==> src/rtl/logic_unit_arbiter_if.sv <==
// Handshake bundle between the two issue front ends, the shared logic unit
// and the response consumer of logic_unit_arbiter.
//   req0_*/req1_* : requester valid/ready handshake with opcode and operands
//   lu_*          : operands/opcode driven to the shared unit, lu_s its result
//   resp_*        : result handshake back to the owning requester
// Modports: slave = arbiter side, master = environment side.
interface logic_unit_arbiter_if #(
    parameter int unsigned WIDTH = 8
);
    logic             req0_valid;
    logic             req0_ready;
    logic [1:0]       req0_op;
    logic [WIDTH-1:0] req0_a;
    logic [WIDTH-1:0] req0_b;
    logic             req1_valid;
    logic             req1_ready;
    logic [1:0]       req1_op;
    logic [WIDTH-1:0] req1_a;
    logic [WIDTH-1:0] req1_b;
    logic [WIDTH-1:0] lu_a;
    logic [WIDTH-1:0] lu_b;
    logic [1:0]       lu_ctrl;
    logic [WIDTH-1:0] lu_s;
    logic             resp_valid;
    logic             resp_id;
    logic [WIDTH-1:0] resp_data;
    logic             resp_ready;

    modport slave (
        input  req0_valid, req0_op, req0_a, req0_b,
        input  req1_valid, req1_op, req1_a, req1_b,
        input  lu_s, resp_ready,
        output req0_ready, req1_ready,
        output lu_a, lu_b, lu_ctrl,
        output resp_valid, resp_id, resp_data
    );

    modport master (
        output req0_valid, req0_op, req0_a, req0_b,
        output req1_valid, req1_op, req1_a, req1_b,
        output lu_s, resp_ready,
        input  req0_ready, req1_ready,
        input  lu_a, lu_b, lu_ctrl,
        input  resp_valid, resp_id, resp_data
    );
endinterface

==> src/rtl/logic_unit_arbiter.sv <==
// Shares one combinational AND/OR/NOT/NAND unit between two requesters.
// Accepts one request at a time in IDLE, drives the unit from registered
// operands in EXEC, captures the result and holds it in RESP until consumed.
// Ports:
//   clk   : rising-edge clock
//   rst_n : synchronous active-low reset
//   bus   : logic_unit_arbiter_if.slave (requests, shared unit, response)
// Build option: LOGIC_ARB_RR_EN selects round-robin arbitration; when
// undefined, requester 0 has fixed priority under contention.
module logic_unit_arbiter #(
    parameter int unsigned WIDTH = 8
) (
    input  logic                    clk,
    input  logic                    rst_n,
    logic_unit_arbiter_if.slave     bus
);
    typedef enum logic [1:0] {
        IDLE = 2'd0,
        EXEC = 2'd1,
        RESP = 2'd2
    } state_t;

    state_t           state;
    state_t           state_nx;
    logic             pref;
    logic             sel;
    logic             fire;
    logic             ready0;
    logic             ready1;
    logic [WIDTH-1:0] lu_a_q;
    logic [WIDTH-1:0] lu_b_q;
    logic [1:0]       lu_ctrl_q;
    logic [WIDTH-1:0] resp_data_q;
    logic             resp_id_q;
    logic             resp_valid_q;

`ifdef LOGIC_ARB_RR_EN
    logic rr_ptr;

    // Preferred requester flips to the other one after every accept.
    always_ff @(posedge clk) begin
        if (!rst_n) begin
            rr_ptr <= 1'b0;
        end else if (fire) begin
            rr_ptr <= ~sel;
        end
    end

    assign pref = rr_ptr;
`else
    assign pref = 1'b0;
`endif

    // Under contention the preferred requester wins; otherwise whoever is valid.
    assign sel  = (bus.req0_valid & bus.req1_valid) ? pref : bus.req1_valid;
    assign fire = ready0 | ready1;

    // State register.
    always_ff @(posedge clk) begin
        if (!rst_n) begin
            state <= IDLE;
        end else begin
            state <= state_nx;
        end
    end

    // Next-state logic.
    always_comb begin
        state_nx = state;
        case (state)
            IDLE:    if (fire) state_nx = EXEC;
            EXEC:    state_nx = RESP;
            RESP:    if (bus.resp_ready) state_nx = IDLE;
            default: state_nx = IDLE;
        endcase
    end

    // Ready decode; held low while reset is asserted.
    always_comb begin
        ready0 = 1'b0;
        ready1 = 1'b0;
        if (rst_n && (state == IDLE)) begin
            ready0 = bus.req0_valid & ~sel;
            ready1 = bus.req1_valid & sel;
        end
    end

    // Operand latch on accept, result capture in EXEC, response flag.
    always_ff @(posedge clk) begin
        if (!rst_n) begin
            lu_a_q       <= '0;
            lu_b_q       <= '0;
            lu_ctrl_q    <= 2'b00;
            resp_id_q    <= 1'b0;
            resp_data_q  <= '0;
            resp_valid_q <= 1'b0;
        end else begin
            if (fire) begin
                lu_a_q    <= sel ? bus.req1_a  : bus.req0_a;
                lu_b_q    <= sel ? bus.req1_b  : bus.req0_b;
                lu_ctrl_q <= sel ? bus.req1_op : bus.req0_op;
                resp_id_q <= sel;
            end
            if (state == EXEC) begin
                resp_data_q <= bus.lu_s;
            end
            resp_valid_q <= (state_nx == RESP);
        end
    end

    assign bus.req0_ready = ready0;
    assign bus.req1_ready = ready1;
    assign bus.lu_a       = lu_a_q;
    assign bus.lu_b       = lu_b_q;
    assign bus.lu_ctrl    = lu_ctrl_q;
    assign bus.resp_valid = resp_valid_q;
    assign bus.resp_id    = resp_id_q;
    assign bus.resp_data  = resp_data_q;
endmodule

==> src/flat_wrapper.sv <==
// flat-port wrapper written by rule: the top's interface ports become plain ports
module logic_unit_arbiter_flat 
#(
    parameter int unsigned WIDTH = 8
)
  (clk, rst_n, bus_req0_valid, bus_req0_op, bus_req0_a, bus_req0_b, bus_req1_valid, bus_req1_op, bus_req1_a, bus_req1_b, bus_lu_s, bus_resp_ready, bus_req0_ready, bus_req1_ready, bus_lu_a, bus_lu_b, bus_lu_ctrl, bus_resp_valid, bus_resp_id, bus_resp_data);
  logic_unit_arbiter_if #(.WIDTH(WIDTH)) bus_i ();
  input  logic clk;
  input  logic rst_n;
  input wire logic [$bits(bus_i.req0_valid)-1:0] bus_req0_valid;
  input wire logic [$bits(bus_i.req0_op)-1:0] bus_req0_op;
  input wire logic [$bits(bus_i.req0_a)-1:0] bus_req0_a;
  input wire logic [$bits(bus_i.req0_b)-1:0] bus_req0_b;
  input wire logic [$bits(bus_i.req1_valid)-1:0] bus_req1_valid;
  input wire logic [$bits(bus_i.req1_op)-1:0] bus_req1_op;
  input wire logic [$bits(bus_i.req1_a)-1:0] bus_req1_a;
  input wire logic [$bits(bus_i.req1_b)-1:0] bus_req1_b;
  input wire logic [$bits(bus_i.lu_s)-1:0] bus_lu_s;
  input wire logic [$bits(bus_i.resp_ready)-1:0] bus_resp_ready;
  output wire logic [$bits(bus_i.req0_ready)-1:0] bus_req0_ready;
  output wire logic [$bits(bus_i.req1_ready)-1:0] bus_req1_ready;
  output wire logic [$bits(bus_i.lu_a)-1:0] bus_lu_a;
  output wire logic [$bits(bus_i.lu_b)-1:0] bus_lu_b;
  output wire logic [$bits(bus_i.lu_ctrl)-1:0] bus_lu_ctrl;
  output wire logic [$bits(bus_i.resp_valid)-1:0] bus_resp_valid;
  output wire logic [$bits(bus_i.resp_id)-1:0] bus_resp_id;
  output wire logic [$bits(bus_i.resp_data)-1:0] bus_resp_data;
  assign bus_i.req0_valid = bus_req0_valid;
  assign bus_i.req0_op = bus_req0_op;
  assign bus_i.req0_a = bus_req0_a;
  assign bus_i.req0_b = bus_req0_b;
  assign bus_i.req1_valid = bus_req1_valid;
  assign bus_i.req1_op = bus_req1_op;
  assign bus_i.req1_a = bus_req1_a;
  assign bus_i.req1_b = bus_req1_b;
  assign bus_i.lu_s = bus_lu_s;
  assign bus_i.resp_ready = bus_resp_ready;
  assign bus_req0_ready = bus_i.req0_ready;
  assign bus_req1_ready = bus_i.req1_ready;
  assign bus_lu_a = bus_i.lu_a;
  assign bus_lu_b = bus_i.lu_b;
  assign bus_lu_ctrl = bus_i.lu_ctrl;
  assign bus_resp_valid = bus_i.resp_valid;
  assign bus_resp_id = bus_i.resp_id;
  assign bus_resp_data = bus_i.resp_data;
  logic_unit_arbiter #(.WIDTH(WIDTH)) u_core (.clk(clk), .rst_n(rst_n), .bus(bus_i));
endmodule
==> config.mk <==
export PLATFORM = asap7
export DESIGN_NAME = logic_unit_arbiter_flat
export DESIGN_NICKNAME = d
export VERILOG_FILES = /design/src/rtl/logic_unit_arbiter_if.sv /design/src/rtl/logic_unit_arbiter.sv /design/src/flat_wrapper.sv
export SDC_FILE = /design/constraint.sdc
export NUM_CORES = 1
export LEC_CHECK = 0
export BUFFER_PORTS_ARGS = -buffer_cell BUFx2_ASAP7_75t_R
export CORE_MARGIN = 3
export CORE_UTILIZATION = 46
export CORNER = TC
export DETAILED_ROUTE_END_ITERATION = 16
export GPL_ROUTABILITY_DRIVEN = 1
export PLACE_DENSITY_LB_ADDON = 0.12
export SETUP_SLACK_MARGIN = 15.0
export SYNTH_ARGS = -nofsm -noshare
export SYNTH_HDL_FRONTEND = slang
export SYNTH_SLANG_ARGS = --single-unit
==> constraint.sdc <==
# times in ps, capacitances in fF
create_clock -name clk -period 230 [get_ports clk]
set_input_delay 46 -clock clk [delete_from_list [all_inputs] [get_ports clk]]
set_output_delay 46 -clock clk [all_outputs]
set_load 2 [all_outputs]
-- Yosys cells after proc, flatten, opt, wreduce, memory -nomap -nowiden
Index checks and enable logic that the tools add are counted.
- register bits: 30
- input port bits: 49
- equality and inequality tests: 3
- mux-type cells: 9
- bitwise gates (word level): 5
- reductions and logical operators: 2
- operators by type and width (operator ; number):
    8-bit two-way mux ; 2
    2-bit two-way mux ; 3
    2-bit case mux with 3 select lines ; 1
    2-bit equality test, second input constant ; 2
    1-bit AND ; 3
    1-bit two-way mux ; 3
    2-bit by 1-bit equality test with 1-bit output, second input constant ; 1
    2-bit zero test ; 1
    1-bit logical AND ; 1
    1-bit NOT ; 1
    1-bit bitwise OR ; 1

-- Longest topological paths before layout
Gate-level depths: netlist (run 1).
- word-level depth: 9
- gate-level depth with buffers: 6

-- Worst setup path after synthesis (run 1)
Ideal clock, no wire load.
- kind: flip-flop to flip-flop
- start point: register u_core.state[1]
- end point: register u_core.lu_a_q[0], in the netlist u_core.bus.lu_a[0]
- setup time: 20.3 ps
- arrival: 183.5 ps
- setup slack: 26.2 ps
- stages on the path, launching flop included: 5
- path buffers: 1
- path through: DFFHQNx1 -> OA211x2 -> INVx2 -> BUFx2 -> AO32x2
- longest elaborated chain between the ends: 4
- RTL lines (element ; RTL line ; RTL):
    start, declared ; logic_unit_arbiter.sv:23 ; state_t state;
    start signal, assigned ; logic_unit_arbiter.sv:63 ; state <= state_nx;
    2-bit zero test (*) ; logic_unit_arbiter.sv:82 ; if (rst_n && (state == IDLE)) begin
    1-bit logical AND (*) ; logic_unit_arbiter.sv:82 ;
    1-bit two-way mux ; logic_unit_arbiter.sv:82 ;
    1-bit bitwise OR (*) ; logic_unit_arbiter.sv:56 ; assign fire = ready0 | ready1;
    end signal, assigned ; logic_unit_arbiter.sv:99 ; lu_a_q <= sel ? bus.req1_a : bus.req0_a;
    end, declared ; logic_unit_arbiter.sv:30 ; logic [WIDTH-1:0] lu_a_q;
Every way passes the cells marked *; elsewhere a longest branch is shown, timed or not.
A chain may end at the register's enable or synchronous reset.

-- Final worst setup path (run 1)
- start point: register u_core.state[1]
- end point: output bus_req1_ready
- longest elaborated chain between the ends: 3
- RTL lines (element ; RTL line ; RTL):
    2-bit zero test ; logic_unit_arbiter.sv:82 ;
    1-bit logical AND ; logic_unit_arbiter.sv:82 ;
    1-bit two-way mux ; logic_unit_arbiter.sv:82 ;
    end, declared ; flat_wrapper.sv:21 ; output wire logic [$bits(bus_i.req1_ready)-1:0] bus_req1_ready;
No other way between the ends.

==> results.md, run 1 <==
* Status: finished, violations left
* Violated checks: setup timing
* Worst EP required at 184 ps
* Gr usage total at 0.0486
* Overall Power at 0.366 mW
* Drt drc at 0
* Final WS setup at -6.61 ps
* Ant. Diodes at 0
* Starting Density at 0.486
* # setup viols final at 2
* GPL Wtd Cong at 0.528
* Cell Pwr Density at 13600 nW/um2
* Post-route cell area at 26.9 um2
* Ports at 79
* First-pass GRT wire length at 917 um
* Area Overhead vs Synth at 37.3%
* Startpoint types: register
* Drt via density at 6.42
* Top FF cell, synth: DFFHQNx1
* I/O Buffers at 78
* CP top delay family: flip-flops
* Max Fclk at 4230 MHz
* Worst path max stage delay at 61 ps
* Vias in the first global route at 1729
* Post-synth net total at 204
* Hold Buf Count CTS at 0
* Least-Margin Pin Slew at 70.1 ps
* Seq/Total Area, Yosys at 0.432
* Min cycle time layout at 237 ps
* Critical path arrival at 191 ps
* DR iter-0 viols at 99
* Die ar. at 157 um2
* Pins over their slew limit at 0
* Clk_skew at 3.11 ps
* CTS tree: done
* Critical path fanouts, max at 3
* Syn avg cell area at 0.126 um2
* Final WL at 662 um
* Deepest clock path buffer count at 2
* DP HPWL at 537 um
* Period utilization at 1.03
* Die width at 12.5 um
* Register bit count reported by yosys at 29
* Leakage power at 23.6 nW
* Remaining global-route overflow at 0
* Clock slew at reported path FFs at 27 ps
* Clock Sinks at 29
* Share of layout cells above drive strength 1 at 0.508
* Slowest CP cell: DFFHQNx1
* RSZ-0062 raised after global routing: true
* Worst-path cell chain: AND3x2, AND3x1, BUFx3
* First-pass DRT Iterations at 4
* Hold Crit Class: in2reg
* Final Hold Viols at 0
* DIE HEIGHT at 12.5 um
* Cells after synthesis at 155
* Crit path buffers/inverters at 1
* Largest net degree at the start of global routing at 29
* Synth cell types at 18
* Num CTS Buffers at 5
* Nets@finish at 287
* ANT nets after route at 0
* Ys async rst share at 0
* Worst ir drop on vdd at 0.00478 V
* Via count at 1822
* Crit. End Element: primary output
* Core area at 40.2 um2
* CTS root buf: BUFx2
* Latest clock arrival within the worst-skew pair at 48 ps
* Clock H-tree levels at 2
* Routed WL per cell at 2.33 um
* Max-cap violations at 0
* Rel. slew slack at 0.781
* Yosys warns at 1
* Cell Rows at 23
* Crit Path Class: reg2out
* Dpl cell area at 25.6 um2
* Mapped Area at 19.6 um2
-- path summary, 6_finish.rpt --
| path | cells past startpoint | endpoint | slack, ps | from |
|---|---|---|---|---|
| hold reg to reg | 2 | u_core.bus.lu_b[0] | 67 | u_core.bus.lu_b[0] |
| hold / removal | 3 | u_core.state[1] | 19 | bus_resp_ready |
| setup / recovery | 3 | bus_req1_ready | -7 | u_core.state[1] |
| setup reg to reg | 3 | u_core.bus.lu_b[7] | 30 | u_core.state[1] |
-- power breakdown --
part           internal, mW  switching, mW  total (mW)
Clock                0.0343         0.0493      0.0836
Combinational        0.0560         0.0524       0.108
Sequential            0.170        0.00422       0.174
Total                 0.260          0.106       0.366
-- cell usage in the layout (no fill, tap or decap) --
| master | instances |
|---|---|
| BUFx3 | 9 |
| INVx3 | 1 |
| BUFx4f | 1 |
| NAND2x2 | 2 |
| OA21x2 | 1 |
| AO32x2 | 9 |
| AO21x1 | 26 |
| AO32x1 | 9 |
| INVx4 | 1 |
| AND3x1 | 21 |
| OR3x1 | 1 |
| INVx1 | 30 |
| INVx2 | 1 |
| DFFHQNx1 | 29 |
| BUFx2 | 81 |
| OA211x2 | 10 |
| AND3x2 | 1 |
| AOI21x1 | 1 |
| AND2x2 | 1 |
| BUFx6f | 3 |
-- final cells by class --
| class | instances | area, um2 |
|---|---|---|
| multi-input cells | 82 | 8.30 |
| flip-flops and latches | 29 | 8.46 |
| fillers | 227 | 13.4 |
| inverters | 33 | 1.53 |
| repair buffers | 87 | 6.69 |
| well taps | 46 | 1.34 |
| clock buffers | 7 | 0.554 |
-- registers in the layout (all words and copies together), names as in the netlist --
register / cells
u_core.bus.lu_a: 8
u_core.bus.lu_b: 8
u_core.bus.lu_ctrl: 2
u_core.bus.resp_data: 8
u_core.bus.resp_id: 1
u_core.state: 2
-- cell usage after synthesis (3+ instances only) --
library cell   n  area [um2]
AO32x2         9        1.18
BUFx12f        3       0.787
DFFHQNx1      29        8.46
INVx1         31        1.36
AO32x1         9        1.05
AO21x1        26        2.27
AND3x1        22        1.92
OA211x2       10        1.17
BUFx2          7       0.510
-- metrics by stage --
| step | setup TNS [ps] | hold slack [ps] | setup WS [ps] | util | std cells |
|---|---|---|---|---|---|
| CTS | -7.55 | 18.0 | -6.60 | 0.655 | 281 |
| floorplan | 0 | 58.4 | 26.2 | - | 155 |
| detailed placement | 0 | 67.0 | 21.4 | 0.637 | 273 |
| finish | -7.57 | 19.3 | -6.61 | 0.668 | 284 |
| global placement | 0 | 66.7 | 23.9 | 0.637 | 273 |
| global route | -25.7 | 16.2 | -14.6 | 0.668 | 284 |
-- cell families after synthesis --
kind of cell / count (synthesis) / synth area share
flip-flops: 29 / 0.432
AND/OR/NAND/NOR: 26 / 0.119
buffers and inverters: 44 / 0.148
AO/OA/AOI/OAI: 56 / 0.301
-- layer usage --
metal  vias to the layer above  track usage  wire length [um]
M6                           0            0                 0
M1                         710            -                 -
M5                           0       0.0432               104
M2                         908       0.0766               186
M7                           -            0                 0
M4                          52       0.0469               118
M3                         152       0.0789               252
-- worst register-to-register path, delay by kind of cell (launching register included) --
family	cells	stage delay [ps]
AO/OA/AOI/OAI	2	92
flip-flops	1	61
AND/OR/NAND/NOR	1	35
-- timing repair --
action                                  4_1_cts  5_1_grt
cloned                                        0        0
endpoints found under the setup margin        3        3
hold endpoints to repair                      0        0
pin swaps                                     2        1
resized for setup                             3        8
setup buffers                                 1        3
Note: power is estimated with default switching activity, not from simulation.
==> run 2, diff against run 1 <==
--- a/config.mk
+++ b/config.mk
@@ -11,7 +11,7 @@
 export CORNER = TC
 export DETAILED_ROUTE_END_ITERATION = 16
 export GPL_ROUTABILITY_DRIVEN = 1
-export PLACE_DENSITY_LB_ADDON = 0.12
+export PLACE_DENSITY = 0.77
 export SETUP_SLACK_MARGIN = 15.0
 export SYNTH_ARGS = -nofsm -noshare
 export SYNTH_HDL_FRONTEND = slang
==> constraint.sdc (replaced) <==
# times in ps, capacitances in fF
create_clock -name clk -period 230 [get_ports clk]
set_input_delay 34.5 -clock clk [delete_from_list [all_inputs] [get_ports clk]]
set_output_delay 34.5 -clock clk [all_outputs]
set_load 2 [all_outputs]
==> run 2 against run 1 <==
  * Clock power down 3.0%
  * Utilization rose by 0.22 points
  * Combinational power about the same
  * The flow now finishes without violations
  * Global-route usage shrank 0.16 points
  * Via count down 0.38%
  * Critical endpoint unchanged
==> results.md, run 2 (synthesized netlist as in run 1, its figures left out) <==
* Placement Setup Slack at 24.7 ps (+3.30 ps)
* Drt via density at 6.35 (-1.1%)
* Vias in the first global route at 1791 (+3.6%)
* Period utilization at 0.963 (-0.0653)
* DIE HEIGHT at 12.5 um (unchanged)
* Critical path arrival at 187 ps (-4 ps)
* Hold Crit Class: in2reg
* Deepest clock path buffer count at 2 (unchanged)
* Leading cell types in the layout, fill and taps excluded: BUFx2 (81), INVx1 (30), DFFHQNx1 (29), AO21x1 (26), AND3x1 (22)
* Clock slew at reported path FFs at 26 ps (about the same)
* Clk_skew at 3.37 ps (+0.264 ps)
* Sum Neg Setup Slack at 0 ps (+7.57 ps)
* Max Fclk at 4510 MHz (+6.8%)
* Sequential Power Share at 0.479 (+0.004)
* DP HPWL at 500 um (-7.0%)
* Clock H-tree levels at 2 (unchanged)
* Largest net degree at the start of global routing at 29 (unchanged)
* Gr usage total at 0.0469 (-0.00164)
* Switching share of power at 0.282 (-0.00714)
* Core area at 40.2 um2 (unchanged)
* Most common cell after layout, fill and taps aside: BUFx2
* RSZ-0062 raised after global routing: true
* Starting Density at 0.486 (unchanged)
* Area Overhead vs Synth at 37.8%
* Final Hold Viols at 0 (unchanged)
* Share of layout cells above drive strength 1 at 0.504 (-0.00424)
* Switching power at 0.102 mW (-3.2%)
* Cell Rows at 23 (unchanged)
* Die ar. at 157 um2 (unchanged)
* CTS tree: done
* DR iter-0 viols at 79 (-20%)
* Final WS setup at 8.41 ps (+15.0 ps)
* Rel. slew slack at 0.787 (+0.00653)
* First-pass DRT Iterations at 3 (-1)
* Pins over their slew limit at 0 (unchanged)
* Hold Buf Count CTS at 0 (unchanged)
* Crit Path Class: reg2out
* # setup viols final at 0 (-2)
* I/O Buffers at 78 (unchanged)
* Cell Pwr Density at 13500 nW/um2 (-1.1%)
* Num CTS Buffers at 5 (unchanged)
* Crit. End Element: primary output
* Clock Power Share at 0.223 (-0.006)
* Ant. Diodes at 0 (unchanged)
* Critical path fanouts, max at 3 (unchanged)
* Remaining global-route overflow at 0 (unchanged)
* Leakage power at 23.9 nW (+1.1%)
* Comb pwr share at 0.298 (+0.002)
* Least-Margin Pin Slew at 68.0 ps (-2.09 ps)
* Min cycle time layout at 222 ps (-15.0 ps)
* Routed WL per cell at 2.21 um (-5.3%)
* CTS root buf: BUFx2
* Status: finished, final reports clean
* Final WL at 631 um (-4.7%)
* Worst ir drop on vdd at 0.00414 V (-13%)
* Max-cap violations at 0 (unchanged)
* Startpoint types: register
* GPL Wtd Cong at 0.509 (-3.6%)
* Via count at 1815 (-0.38%)
* Clock Sinks at 29 (unchanged)
* Worst EP required at 196 ps (+12 ps)
* Drt drc at 0 (unchanged)
* Min Hold Slack at 7.21 ps (-12.0 ps)
* Die width at 12.5 um (unchanged)
* ANT nets after route at 0 (unchanged)
* Ports at 79 (unchanged)
* First-pass GRT wire length at 899 um (-2.0%)
* Int Pwr at 0.260 mW (+0.24%)
* Nets@finish at 289 (+0.70%)
* Latest clock arrival within the worst-skew pair at 49 ps (about the same)
## run 2: cell count changes in the layout (fill, tap and decap cells not counted), sizes merged
cell  delta
BUF      +2
## run 2: critical path: stages (launching register included)
cell and delay, ps:
DFFHQNx1 58, AND3x1 33, AND3x1 26, BUFx3 20
## run 2: through the flow
| stage | power, mW | instance area [um2] | util | cells |
|---|---|---|---|---|
| after floorplan | 0.250 | 19.6 | - | 155 |
| after global placement | 0.283 | 25.6 | 0.635 | 272 |
| after detailed placement | 0.283 | 25.6 | 0.635 | 272 |
| after CTS | 0.361 | 26.3 | 0.653 | 280 |
| after global routing | 0.376 | 27.0 | 0.670 | 286 |
| final | 0.363 | 27.0 | 0.670 | 286 |
## run 2: layout make-up
class	count	area, um2
flip-flops and latches	29	8.46
clock buffers	7	0.554
multi-input cells	82	8.22
well taps	46	1.34
fillers	245	13.3
inverters	33	1.52
repair buffers	89	6.87
## run 2: repair_timing
action / CTS / global route
setup buffers: 1 / 6
gates resized for setup: 3 / 5
pin swaps: 2 / 0
endpoints found under the setup margin: 2 / 3
## run 2: worst paths after layout
path / cells past startpoint / endpoint / slack (ps) / from
max: 3 / bus_req1_ready / 8 / u_core.state[0]
min: 3 / u_core.state[1] / 7 / bus_resp_ready
max reg2reg: 5 / u_core.bus.resp_data[1] / 29 / u_core.state[1]
min reg2reg: 2 / u_core.bus.lu_b[2] / 67 / u_core.bus.lu_b[2]
## run 2: per-layer routing
metal  global-route usage  vias up  wire length (um)
M7                      0        -                 0
M6                      0        0                 0
M3                 0.0765      155               240
M1                      -      714                 -
M4                 0.0448       46               120
M2                 0.0796      900               183
M5                 0.0353        0                87
## run 2: power groups by stage
stage / logic, mW / registers, mW / clock network, mW
6_report: 0.108 / 0.174 / 0.0811
2_1_floorplan: 0.0694 / 0.180 / 0
5_1_grt: 0.114 / 0.175 / 0.0874
3_3_place_gp: 0.102 / 0.180 / 0
4_1_cts: 0.105 / 0.174 / 0.0823
3_5_place_dp: 0.103 / 0.180 / 0
